## src/rtl/pseudo_spi_in_intf.sv

```systemverilog
// Scan-chain read-back interface: strobes SEL to load the analog scan chain, then
// shifts it out with two-phase SCLK1/SCLK2 and writes each packed word to SRAM.
module pseudo_spi_in_intf #(
  parameter int MEMORY_DATA_WIDTH = 8,
  parameter int MEMORY_ADDR_WIDTH = 9,
  parameter int RESERVED_DATA_LEN = 8,
  parameter int PHASE_CYCLES      = 4
) (
  input  logic                         CLK,
  input  logic                         RST,
  input  logic                         START,
  input  logic [MEMORY_ADDR_WIDTH-1:0] ADDR_BGN,
  input  logic [RESERVED_DATA_LEN-1:0] DATA_LEN,
  input  logic                         SPI_SI,
  output logic                         SCLK1,
  output logic                         SCLK2,
  output logic                         SEL,
  output logic [MEMORY_ADDR_WIDTH-1:0] A,
  output logic [MEMORY_DATA_WIDTH-1:0] PO,
  output logic                         CEN,
  output logic                         WEN,
  output logic                         spi_busy,
  output logic                         spi_is_done
);

  localparam int W  = MEMORY_DATA_WIDTH;
  localparam int AW = MEMORY_ADDR_WIDTH;
  localparam int LW = RESERVED_DATA_LEN;
  localparam int PW = $clog2(PHASE_CYCLES + 1);
  localparam int BW = $clog2(W + 1);

  localparam logic [PW-1:0] PHASE_LAST = PW'(PHASE_CYCLES - 1);
  localparam logic [BW-1:0] BITS_FULL  = BW'(W);
  localparam logic [LW-1:0] LAST_WORD  = LW'(1);

  typedef enum logic [3:0] {
    IDLE  = 4'd0,
    LOAD  = 4'd1,
    SAMP  = 4'd2,
    CLK1  = 4'd3,
    GAP1  = 4'd4,
    CLK2  = 4'd5,
    GAP2  = 4'd6,
    WRITE = 4'd7,
    DONE  = 4'd8
  } state_t;

  state_t          state;
  state_t          state_next;
  logic [PW-1:0]   phase_cnt;
  logic [BW-1:0]   bit_cnt;
  logic [W-1:0]    shreg;
  logic [AW-1:0]   addr;
  logic [LW-1:0]   words_left;
  logic            timed_state;
  logic            phase_done;

  // LOAD, CLK1 and CLK2 each hold their strobe for PHASE_CYCLES cycles.
  assign timed_state = (state == LOAD) || (state == CLK1) || (state == CLK2);
  assign phase_done  = (phase_cnt == PHASE_LAST);

  always_ff @(posedge CLK or posedge RST) begin
    if (RST) begin
      state <= IDLE;
    end else begin
      state <= state_next;
    end
  end

  // START is a one-cycle request: honoured only in IDLE or DONE, ignored otherwise.
  always_comb begin
    state_next = state;
    case (state)
      IDLE, DONE: begin
        if (START) begin
          state_next = (DATA_LEN != '0) ? LOAD : DONE;
        end
      end
      LOAD:  if (phase_done) state_next = SAMP;
      SAMP:  state_next = CLK1;
      CLK1:  if (phase_done) state_next = GAP1;
      GAP1:  state_next = CLK2;
      CLK2:  if (phase_done) state_next = GAP2;
      GAP2:  state_next = (bit_cnt == BITS_FULL) ? WRITE : SAMP;
      WRITE: state_next = (words_left == LAST_WORD) ? DONE : SAMP;
      default: state_next = IDLE;
    endcase
  end

  always_ff @(posedge CLK or posedge RST) begin
    if (RST) begin
      phase_cnt <= '0;
    end else if (timed_state && !phase_done) begin
      phase_cnt <= phase_cnt + PW'(1);
    end else begin
      phase_cnt <= '0;
    end
  end

  // Bits arrive LSB first: each new bit enters at the top and walks down to bit 0.
  always_ff @(posedge CLK or posedge RST) begin
    if (RST) begin
      bit_cnt    <= '0;
      shreg      <= '0;
      addr       <= '0;
      words_left <= '0;
    end else begin
      case (state)
        IDLE, DONE: begin
          if (START) begin
            addr       <= ADDR_BGN;
            words_left <= DATA_LEN;
            bit_cnt    <= '0;
          end
        end
        SAMP: begin
          shreg   <= {SPI_SI, shreg[W-1:1]};
          bit_cnt <= bit_cnt + BW'(1);
        end
        WRITE: begin
          addr       <= addr + AW'(1);
          words_left <= words_left - LW'(1);
          bit_cnt    <= '0;
        end
        default: begin
        end
      endcase
    end
  end

  assign A  = addr;
  assign PO = shreg;

  always_comb begin
    SCLK1       = 1'b0;
    SCLK2       = 1'b0;
    SEL         = 1'b0;
    CEN         = 1'b1;
    WEN         = 1'b1;
    spi_busy    = 1'b1;
    spi_is_done = 1'b0;
    case (state)
      IDLE:  spi_busy = 1'b0;
      DONE: begin
        spi_busy    = 1'b0;
        spi_is_done = 1'b1;
      end
      LOAD:  SEL   = 1'b1;
      CLK1:  SCLK1 = 1'b1;
      CLK2:  SCLK2 = 1'b1;
      WRITE: begin
        CEN = 1'b0;
        WEN = 1'b0;
      end
      default: begin
      end
    endcase
  end

endmodule

```

## config.mk

```make
export PLATFORM = asap7
export DESIGN_NAME = pseudo_spi_in_intf
export DESIGN_NICKNAME = d
export VERILOG_FILES = /design/src/rtl/pseudo_spi_in_intf.sv
export SDC_FILE = /design/constraint.sdc
export NUM_CORES = 1
export LEC_CHECK = 0
export BUFFER_PORTS_ARGS = -buffer_cell BUFx3_ASAP7_75t_R
export CAP_MARGIN = 20
export CORE_MARGIN = 3
export CORE_UTILIZATION = 50
export CORNER = TC
export DETAILED_ROUTE_END_ITERATION = 10
export GPL_TIMING_DRIVEN = 1
export PLACE_DENSITY = 0.74
export RECOVER_POWER = 100
export SYNTH_ARGS = -nofsm -noshare
export SYNTH_HDL_FRONTEND = slang
export SYNTH_SLANG_ARGS = --single-unit
```

## constraint.sdc

```tcl
# times in ps, capacitances in fF
create_clock -name CLK -period 360 [get_ports CLK]
set_input_delay 54 -clock CLK [delete_from_list [all_inputs] [get_ports CLK]]
set_output_delay 54 -clock CLK [all_outputs]
set_load 2 [all_outputs]
```

==> results.ini, run 1 <==
[sta]
setup_viol = 0
finalHoldViolCount = 0
period_minus_slack_ps = 330
slew-limit-headroom_pct = 47.5
tightest_slew_ps = 168
max_freq_mhz = 3030
rsz0062_at_grt = no
finalWorstSetupSlack_ps = 29.9
hold_ws_ps = 19.3
finalCritPeriodShare_pct = 91.7
slew_viol_final = 0
fin_skew_ps = 4.05
finalSetupTns_ps = 0

[placement]
hpwl_um = 525
placed_area_sq_um = 37.0
portBuffers = 44
routabilityCongestion = 0.538
pre_cts_ws_ps = 67.3

[critical_path]
crit_path_end_kind = primary output
worstPathRequired_ps = 306
crit_buf_inv = 2
crit_chain = NOR2x2 -> AND3x4 -> INVx4 -> BUFx2
critPathKind = reg2out
r2r_start = state[0]
rr_worst_depth = 6
critPathLaunchType = register
cpLargestDelayFamily = flip-flops
cpPeakStageDelay_ps = 90
arrival_ps = 276
reg2reg_slack_ps = 38
reg2reg_to = A[2]
cp_slowest_cell = DFFASRHQNx1
crit_fanout = 29

[final_layout]
fin_nets = 327
post_route_cells_drive_above_1_share_pct = 33.9
diodes = 0
area.growth.synth_to_final_pct = 21.5
design_area_sq_um = 37.2

[synthesis]
netlist.top_cell.by_area = DFFASRHQNx1
syn-cell-area_sq_um = 30.6
post_synth.cell_area_avg_sq_um = 0.135
synth_compound_area_share_pct = 24.8
synth_area_leaders = DFFASRHQNx1 45%, AO21x1 6.3%, INVx1 6.3%, OA21x2 5.3%, AO32x1 3.8%
yosys.area_share.simple_pct = 19.2
yosys_warnings = 1
ys.flop_type = DFFASRHQNx1
synth_seq_cells = 36
synth_seq_area_share_pct = 44.6
synth.most_common_cell = INVx1
synthAdderAreaFrac_pct = 0
ys_types = 33
synth_comb_area_leader = compound AO/OA/AOI/OAI gates
synth_commonest_cells = 44 x INVx1, 36 x DFFASRHQNx1, 22 x AO21x1
synth_xor_area_share_pct = 1.05
synthCells = 226
async_reset_ff_share_pct = 100
synth_top_area_share_pct = 44.6

[detailed_routing]
via_count = 2381
drtPass1Iterations = 4
wl_per_cell_um = 1.88
drc = 0
ant_nets = 0
routed_wl_um = 682
drtIter0Drc = 120
viasPerCell = 6.56

[global_routing]
grt_pass1_wl_um = 1070
grt_max_degree = 37
grt_usage_pct = 4.26
grt_pass1_vias = 2177
overflow = 0

[job]
drv_cap = 0

[die]
die_h_um = 13.8
die_x_um = 13.8
pin_count = 45
core_sq_um = 58.8
die_area_sq_um = 191
start_util_pct = 52.1
rows = 28

[clocking]
post-cts-setup-buffers = 0
cts_resized = 0
holdBufCountCts = 0
cts_tree = built
root_buffer = BUFx2
clk_latency_ps = 52
cts_buffers = 5
htreeDepth = 2
clk_transition_reported_paths_ps = 33
clock_sinks = 36
clk_path_buf_depth = 2

[power]
total_power_mw = 0.640
leakagePower_nw = 25.5
peakVddDrop_v = 0.00280
powerDensity_nw_per_um2 = 17200

[worst_hold_path]
min_to = A[3]
holdCritStartpoint = ADDR_BGN[3]
whs_path_depth = 3
hold_path_class = in2reg

[status]
status = finished, final reports clean

[how the worst max path moves through the flow]
| stage | slack [ps] | depth (start not counted) | to | start |
|---|---|---|---|---|
| 5_1_grt | 22 | 4 | WEN | state[0] |
| 2_1_floorplan | 101 | 7 | bit_cnt[1] | state[0] |
| 3_3_place_gp | 73 | 6 | A[2] | state[0] |
| 3_5_place_dp | 67 | 6 | A[2] | state[0] |
| 4_1_cts | 32 | 4 | WEN | state[0] |
| 6_report | 30 | 4 | WEN | state[0] |
[logic make-up after synthesis]
logic type      count (synthesis)
compound gates                 70
other cells                     1
simple gates                   60
buf+inv                        57
flops                          36
xor+xnor                        2
[worst reg2reg max path, stage by stage (launching register included)]
cell and delay [ps]:
DFFASRHQNx1 90, NOR2x2 30, AND3x4 49, INVx4 29
AND2x2 48, OA21x2 40, AO221x1 19
[routing by layer]
metal,wire length [um],up-vias,global-route usage [%]
M1,-,902,-
M2,218,1301,8.09
M3,323,140,8.06
M4,108,38,3.14
M5,32,0,1.64
M6,0,0,0
M7,0,-,0
[report_power, final]
part / internal [mW] / switching, mW / total (mW)
sequential: 0.186 / 0.0555 / 0.241
clock: 0.0338 / 0.0397 / 0.0735
combinational: 0.165 / 0.160 / 0.325
total: 0.385 / 0.255 / 0.640
[cell type report]
class                      count  area [sq um]
fill                         347          21.6
inverter                      46          2.07
clock inverter                 1        0.0729
tap                           56          1.63
tie                           36          1.57
sequential                    36          13.6
clock buffer                   7         0.714
timing repair buffer          49          3.88
multi-input combinational    132          13.6
[flip-flops by register name (all words and copies together) (netlist names)]
| signal | count |
|---|---|
| state | 4 |
| phase_cnt | 3 |
| words_left | 8 |
| bit_cnt | 4 |
| A | 9 |
| PO | 8 |
[cells in the final DEF (no fill, tap or decap), types with 2 or more instances in the layout]
cell          n
TIEHIx1      36
AND4x1        8
AND5x1        2
OR3x1         6
AO32x1       10
OR5x1         2
OR2x2         4
INVx1        44
AOI221x1      2
OR4x1         3
AO22x1        2
OAI21x1       2
NAND2x1      13
AO221x1       5
AND2x2       10
AND3x1        7
AO21x1       22
XOR2x2        2
BUFx3        21
DFFASRHQNx1  36
BUFx2        33
OA21x2       16
NOR2x1        3
BUFx8         2
OA211x2       2
AO21x2        8
[per-stage QoR]
step	util, %	std cells
6_report	63.3	363
5_1_grt	63.3	363
4_1_cts	64.3	363
3_5_place_dp	62.9	355
3_3_place_gp	62.9	355
2_1_floorplan	-	261
Note: power is estimated with default switching activity, not from simulation.
==> run 2: changes to the inputs <==
--- a/config.mk
+++ b/config.mk
@@ -8,11 +8,11 @@
 export BUFFER_PORTS_ARGS = -buffer_cell BUFx3_ASAP7_75t_R
 export CAP_MARGIN = 20
 export CORE_MARGIN = 3
-export CORE_UTILIZATION = 50
+export CORE_UTILIZATION = 55
 export CORNER = TC
 export DETAILED_ROUTE_END_ITERATION = 10
 export GPL_TIMING_DRIVEN = 1
-export PLACE_DENSITY = 0.74
+export PLACE_DENSITY = 0.8
 export RECOVER_POWER = 100
 export SYNTH_ARGS = -nofsm -noshare
 export SYNTH_HDL_FRONTEND = slang
==> run 2 against run 1 <==
Net effect:
- setup slack improved by 4.7 ps
- flip-flop and latch count did not move
- sequential share of layout area barely moved
- routed wire length fell by 1.8%
- clock skew rose by 0.43 ps
- clock power rose by 16%
- hold slack improved by 1.6 ps
- highest routed layer unchanged
- maximum frequency rose by 1.4%
- sequential power barely moved
- non-clock buffer count fell by 1
- critical path depth did not move
==> results.ini, run 2 (synthesis gave the netlist of run 1 again) <==
[clocking]
holdBufCountCts = 0  ; unchanged
cts_tree = built
post-cts-setup-buffers = 0  ; unchanged
clk_transition_reported_paths_ps = 32  ; about the same
root_buffer = BUFx2
cts_resized = 0  ; unchanged
clock_sinks = 36  ; unchanged
cts_buffers = 5  ; unchanged
clk_latency_ps = 53  ; about the same
htreeDepth = 2  ; unchanged
clk_path_buf_depth = 2  ; unchanged

[sta]
rsz0062_at_grt = no
setup_viol = 0  ; unchanged
finalHoldViolCount = 0  ; unchanged
tightest_slew_ps = 156  ; -11.9 ps
fin_skew_ps = 4.48  ; +0.429 ps
finalWorstSetupSlack_ps = 34.6  ; +4.65 ps
slew_viol_final = 0  ; unchanged
hold_ws_ps = 20.9  ; +1.63 ps
finalCritPeriodShare_pct = 90.4  ; -1.3 points
period_minus_slack_ps = 325  ; -4.65 ps
finalSetupTns_ps = 0  ; unchanged
slew-limit-headroom_pct = 51.2  ; +3.7 points
max_freq_mhz = 3070  ; +1.4%

[die]
die_x_um = 13.5  ; -2.6%
start_util_pct = 59.0  ; +6.9 points
rows = 26  ; -7.1%
die_h_um = 13.5  ; -2.6%
pin_count = 45  ; unchanged
core_sq_um = 51.9  ; -12%
die_area_sq_um = 181  ; -5.2%

[critical_path]
cp.depth = 4  ; unchanged
crit_path_end_kind = primary output
rr_worst_depth = 6  ; unchanged
critPathKind = reg2out
cpPeakStageDelay_ps = 89  ; about the same
reg2reg_slack_ps = 46  ; +7 ps
crit_chain = NOR2x2 -> AND3x4 -> INVx4 -> BUFx2
crit_fanout = 29  ; unchanged
r2r_start = state[1]
endpoint = CEN
cp-startpoint = state[0]
worstPathRequired_ps = 306  ; about the same
arrival_ps = 271  ; -5 ps
crit_buf_inv = 2  ; unchanged
cp_slowest_cell = DFFASRHQNx1
reg2reg_to = words_left[1]
cpLargestDelayFamily = flip-flops
critPathLaunchType = register

[placement]
placed_area_sq_um = 36.8  ; -0.55%
routabilityCongestion = 0.564  ; +4.8%
pre_cts_ws_ps = 68.1  ; +0.715 ps
portBuffers = 44  ; unchanged
hpwl_um = 526  ; +0.25%

[final_layout]
post_route_cells_drive_above_1_share_pct = 33.7  ; -0.22 points
final_common_cell = INVx1
fill_cells = 320  ; -7.8%
diodes = 0  ; unchanged
seqCellArea_sq_um = 13.6  ; unchanged
design_area_sq_um = 37.1  ; -0.12%
fin_nets = 326  ; -0.31%
final_cell_mix = 44 x INVx1, 36 x DFFASRHQNx1, 36 x TIEHIx1
area.growth.synth_to_final_pct = 21.3
multi_input_area_sq_um = 13.6  ; unchanged
largest_reg_flops = 9  ; unchanged

[power]
powerDensity_nw_per_um2 = 17500  ; +1.6%
peakVddDrop_v = 0.00388  ; +39%
leakagePower_nw = 25.7  ; +0.69%

[global_routing]
grt_pass1_vias = 2160  ; -0.78%
grt_pass1_wl_um = 1080  ; +0.94%
grt_usage_pct = 4.58  ; +0.32 points
overflow = 0  ; unchanged
grt_max_degree = 37  ; unchanged

[detailed_routing]
wl_per_cell_um = 1.87  ; -0.39%
drtPass1Iterations = 3  ; -1
via_count = 2374  ; -0.29%
drc = 0  ; unchanged
routed_wl_um = 670  ; -1.8%
viasPerCell = 6.63  ; +1.1%
drtIter0Drc = 44  ; -63%
ant_nets = 0  ; unchanged

[job]
drv_cap = 0  ; unchanged

[status]
status = finished, final reports clean

[worst_hold_path]
hold_path_class = in2reg

-- run 2: cell count changes in the layout (fill, tap and decap cells not counted), sizes merged --
| cell | delta |
|---|---|
| INV | -1 |
-- run 2: metal layers --
layer / part of all wire, % / track usage (%) / wire (um)
M2: 31 / 8.89 / 210
M3: 46 / 8.45 / 306
M4: 14 / 2.74 / 95
M5: 8.5 / 2.50 / 57
M6: 0 / 0 / 0
M7: 0 / 0 / 0
-- run 2: where the power goes --
group | leakage, nW | internal, mW | switching [mW]
sequential | 6.25 | 0.186 | 0.0582
combinational | 18.2 | 0.164 | 0.156
clock | 1.19 | 0.0465 | 0.0389
-- run 2: cell type report --
| type | instances | area share (%) |
|---|---|---|
| timing repair buffer | 48 | 10.2 |
| inverter | 46 | 5.57 |
| clock buffer | 8 | 2.55 |
| sequential | 36 | 36.7 |
| tie | 36 | 4.24 |
| tap | 52 | 4.08 |
| multi-input combinational | 132 | 36.6 |
-- run 2: worst min path at each step --
stage / from / endpoint / slack, ps / cells past startpoint
5_1_grt: DATA_LEN[6] / words_left[6] / 17 / 3
3_3_place_gp: words_left[6] / words_left[6] / 66 / 1
6_report: ADDR_BGN[3] / A[3] / 21 / 3
4_1_cts: DATA_LEN[6] / words_left[6] / 20 / 3
2_1_floorplan: words_left[6] / words_left[6] / 63 / 1
3_5_place_dp: words_left[6] / words_left[6] / 67 / 1
-- run 2: worst reg2reg max path: stages (launching register included) --
cell and delay, ps:
DFFASRHQNx1 75, BUFx2 39, AND3x1 52, NAND2x1 23, AND2x2 48, AO21x1 33, AO222x2 39
-- run 2: through the flow --
step	power, mW	cells	utilization (%)
finish	0.649	358	71.5
global route	0.678	358	71.5
CTS	0.670	358	72.7
detailed placement	0.587	350	70.8
global placement	0.583	350	70.8
floorplan	0.511	261	-
==> run 3: changes to the inputs <==
--- a/config.mk
+++ b/config.mk
@@ -8,11 +8,12 @@
 export BUFFER_PORTS_ARGS = -buffer_cell BUFx3_ASAP7_75t_R
 export CAP_MARGIN = 20
 export CORE_MARGIN = 3
-export CORE_UTILIZATION = 55
+export CORE_UTILIZATION = 51
 export CORNER = TC
+export CTS_CLUSTER_SIZE = 12
 export DETAILED_ROUTE_END_ITERATION = 10
 export GPL_TIMING_DRIVEN = 1
-export PLACE_DENSITY = 0.8
+export PLACE_DENSITY = 0.78
 export RECOVER_POWER = 100
 export SYNTH_ARGS = -nofsm -noshare
 export SYNTH_HDL_FRONTEND = slang
==> constraint.sdc (replaced) <==
# times in ps, capacitances in fF
create_clock -name CLK -period 290 [get_ports CLK]
set_input_delay 43.5 -clock CLK [delete_from_list [all_inputs] [get_ports CLK]]
set_output_delay 43.5 -clock CLK [all_outputs]
set_load 2 [all_outputs]
==> run 3 against run 2 <==
Net effect:
- flip-flop and latch count unchanged
- non-clock buffer count is 11 higher
- hold slack got worse by 12 ps
- cell count increased by 3.6%
- die area rose by 4.3%
- critical path type unchanged
- critical endpoint is now WEN
- largest cell class is now multi-input gates
- largest power group unchanged
==> results.ini, run 3 (synthesis gave the netlist of run 1 again) <==
[critical_path]
critPathLaunchType = register
critPathKind = reg2out
rr_worst_depth = 6  ; unchanged
cp-startpoint = state[1]
cp_slowest_cell = DFFASRHQNx1
r2r_start = state[1]
worstPathRequired_ps = 247  ; -59 ps
arrival_ps = 236  ; -35 ps
reg2reg_to = words_left[5]
crit_path_end_kind = primary output
reg2reg_slack_ps = 20  ; -26 ps
cpPeakStageDelay_ps = 90  ; about the same
crit_chain = NOR2x2 -> AND3x4 -> INVx4 -> BUFx3
crit_fanout = 6  ; -79%

[clocking]
clk_latency_ps = 53  ; about the same
cts_resized = 0  ; unchanged
root_buffer = BUFx2
cts_buffers = 5  ; unchanged
cts_tree = built
holdBufCountCts = 0  ; unchanged
clock_sinks = 36  ; unchanged
clk_transition_reported_paths_ps = 35  ; +3 ps
htreeDepth = 2  ; unchanged
clk_path_buf_depth = 2  ; unchanged

[global_routing]
overflow = 0  ; unchanged
grt_pass1_vias = 2150  ; -0.46%
grt_pass1_wl_um = 1060  ; -1.6%
grt_max_degree = 37  ; unchanged
grt_usage_pct = 4.22  ; -0.36 points

[sta]
finalHoldViolCount = 0  ; unchanged
finalSetupTns_ps = 0  ; unchanged
finalCritPeriodShare_pct = 96.4
fin_skew_ps = 5.83  ; +1.35 ps
slew-limit-headroom_pct = 50.7  ; -0.56 points
setup_viol = 0  ; unchanged
max_freq_mhz = 3580
period_minus_slack_ps = 280
tightest_slew_ps = 158  ; +1.80 ps
slew_viol_final = 0  ; unchanged
hold_ws_ps = 8.59  ; -12.3 ps
finalWorstSetupSlack_ps = 10.4  ; -24.1 ps

[worst_hold_path]
holdCritStartpoint = ADDR_BGN[3]
whs_path_depth = 3  ; unchanged
min_to = A[3]
hold_path_class = in2reg

[detailed_routing]
via_count = 2412  ; +1.6%
ant_nets = 0  ; unchanged
drc = 0  ; unchanged
wl_per_cell_um = 1.78  ; -4.9%
drtIter0Drc = 132  ; +200%
viasPerCell = 6.50  ; -2.0%
routed-wl-m4_um = 115  ; +21%
routed_wl_um = 660  ; -1.5%
wl_m2_um = 222  ; +5.7%
drtPass1Iterations = 4  ; +1
m3_length_um = 294  ; -3.9%

[power]
comb_power_share_pct = 53.3  ; +4.0 points
clkPwrFrac_pct = 10.4  ; -2.8 points
powerDensity_nw_per_um2 = 21400  ; +22%
seqPwrFrac_pct = 36.2  ; -1.4 points
peakVddDrop_v = 0.00417  ; +7.6%
p_switching_mw = 0.320  ; +26%
total_power_mw = 0.819  ; +26%
p_sw_share_pct = 39.1  ; +0.10 points
intPower_mw = 0.498  ; +26%
leakagePower_nw = 27.6  ; +7.4%

[die]
die_x_um = 13.7  ; +2.1%
start_util_pct = 54.4  ; -4.6 points
core_sq_um = 56.3  ; +8.4%
die_h_um = 13.7  ; +2.1%
pin_count = 45  ; unchanged
die_area_sq_um = 189  ; +4.3%
rows = 27  ; +3.8%

[final_layout]
largest_reg_flops = 9  ; unchanged
final_common_cell = INVx1
fin_nets = 337  ; +3.4%
area.growth.synth_to_final_pct = 25.0
final_cell_mix = 44 x INVx1, 37 x BUFx3, 36 x DFFASRHQNx1, 36 x TIEHIx1, 27 x BUFx2
post_route_cells_drive_above_1_share_pct = 36.3  ; +2.6 points
fin_util_pct = 68.0  ; -3.5 points
diodes = 0  ; unchanged

[status]
status = finished, final reports clean

[job]
drv_cap = 0  ; unchanged

[placement]
hpwl_um = 513  ; -2.5%
routabilityCongestion = 0.543  ; -3.8%
pre_cts_ws_ps = 23.7  ; -44.4 ps
portBuffers = 44  ; unchanged

==> run 3: critical path: cells and delay by family, from the launching register on <==
| kind | cells | cell delay (ps) |
|---|---|---|
| buffers and inverters | 2 | 31 |
| and+or+nand+nor | 2 | 61 |
| DFF | 1 | 90 |
==> run 3: cell type report <==
type	count	area [sq um]
fill	354	18.0
inverter	46	2.07
multi-input combinational	132	13.8
sequential	36	13.6
tie	36	1.57
timing repair buffer	59	4.91
clock buffer	7	0.642
tap	54	1.57
clock inverter	1	0.0729
==> run 3: how the worst max path moves through the flow <==
stage,endpoint,depth (start not counted)
after global placement,words_left[5],6
after global routing,WEN,4
final,WEN,4
after floorplan,bit_cnt[1],7
after detailed placement,words_left[5],6
after CTS,WEN,4
==> run 3: metrics by stage <==
step	instance area, sq um	instances
2_1_floorplan	32.1	261
3_3_place_gp	37.6	360
3_5_place_dp	37.6	360
4_1_cts	38.3	368
5_1_grt	38.3	371
6_report	38.3	371
==> run 3: what timing repair did <==
item | 4_1_cts | 5_1_grt
setup buffers | 0 | 3
endpoints found under the hold margin | 0 | 0
setup endpoints to repair | 0 | 3
==> run 3: power by group through the flow <==
stage	logic, mW	clock network (mW)	registers (mW)
floorplan	0.343	0	0.292
global placement	0.443	0	0.301
detailed placement	0.445	0	0.301
CTS	0.447	0.0866	0.297
global route	0.462	0.0911	0.302
finish	0.436	0.0855	0.297
==> run 3: metal layers <==
metal	global-route usage, %	part of all wire [%]	vias up
M5	1.51	4.1	0
M7	0	0	-
M1	-	-	922
M6	0	0	0
M3	7.33	45	171
M2	8.61	34	1292
M4	3.40	17	27
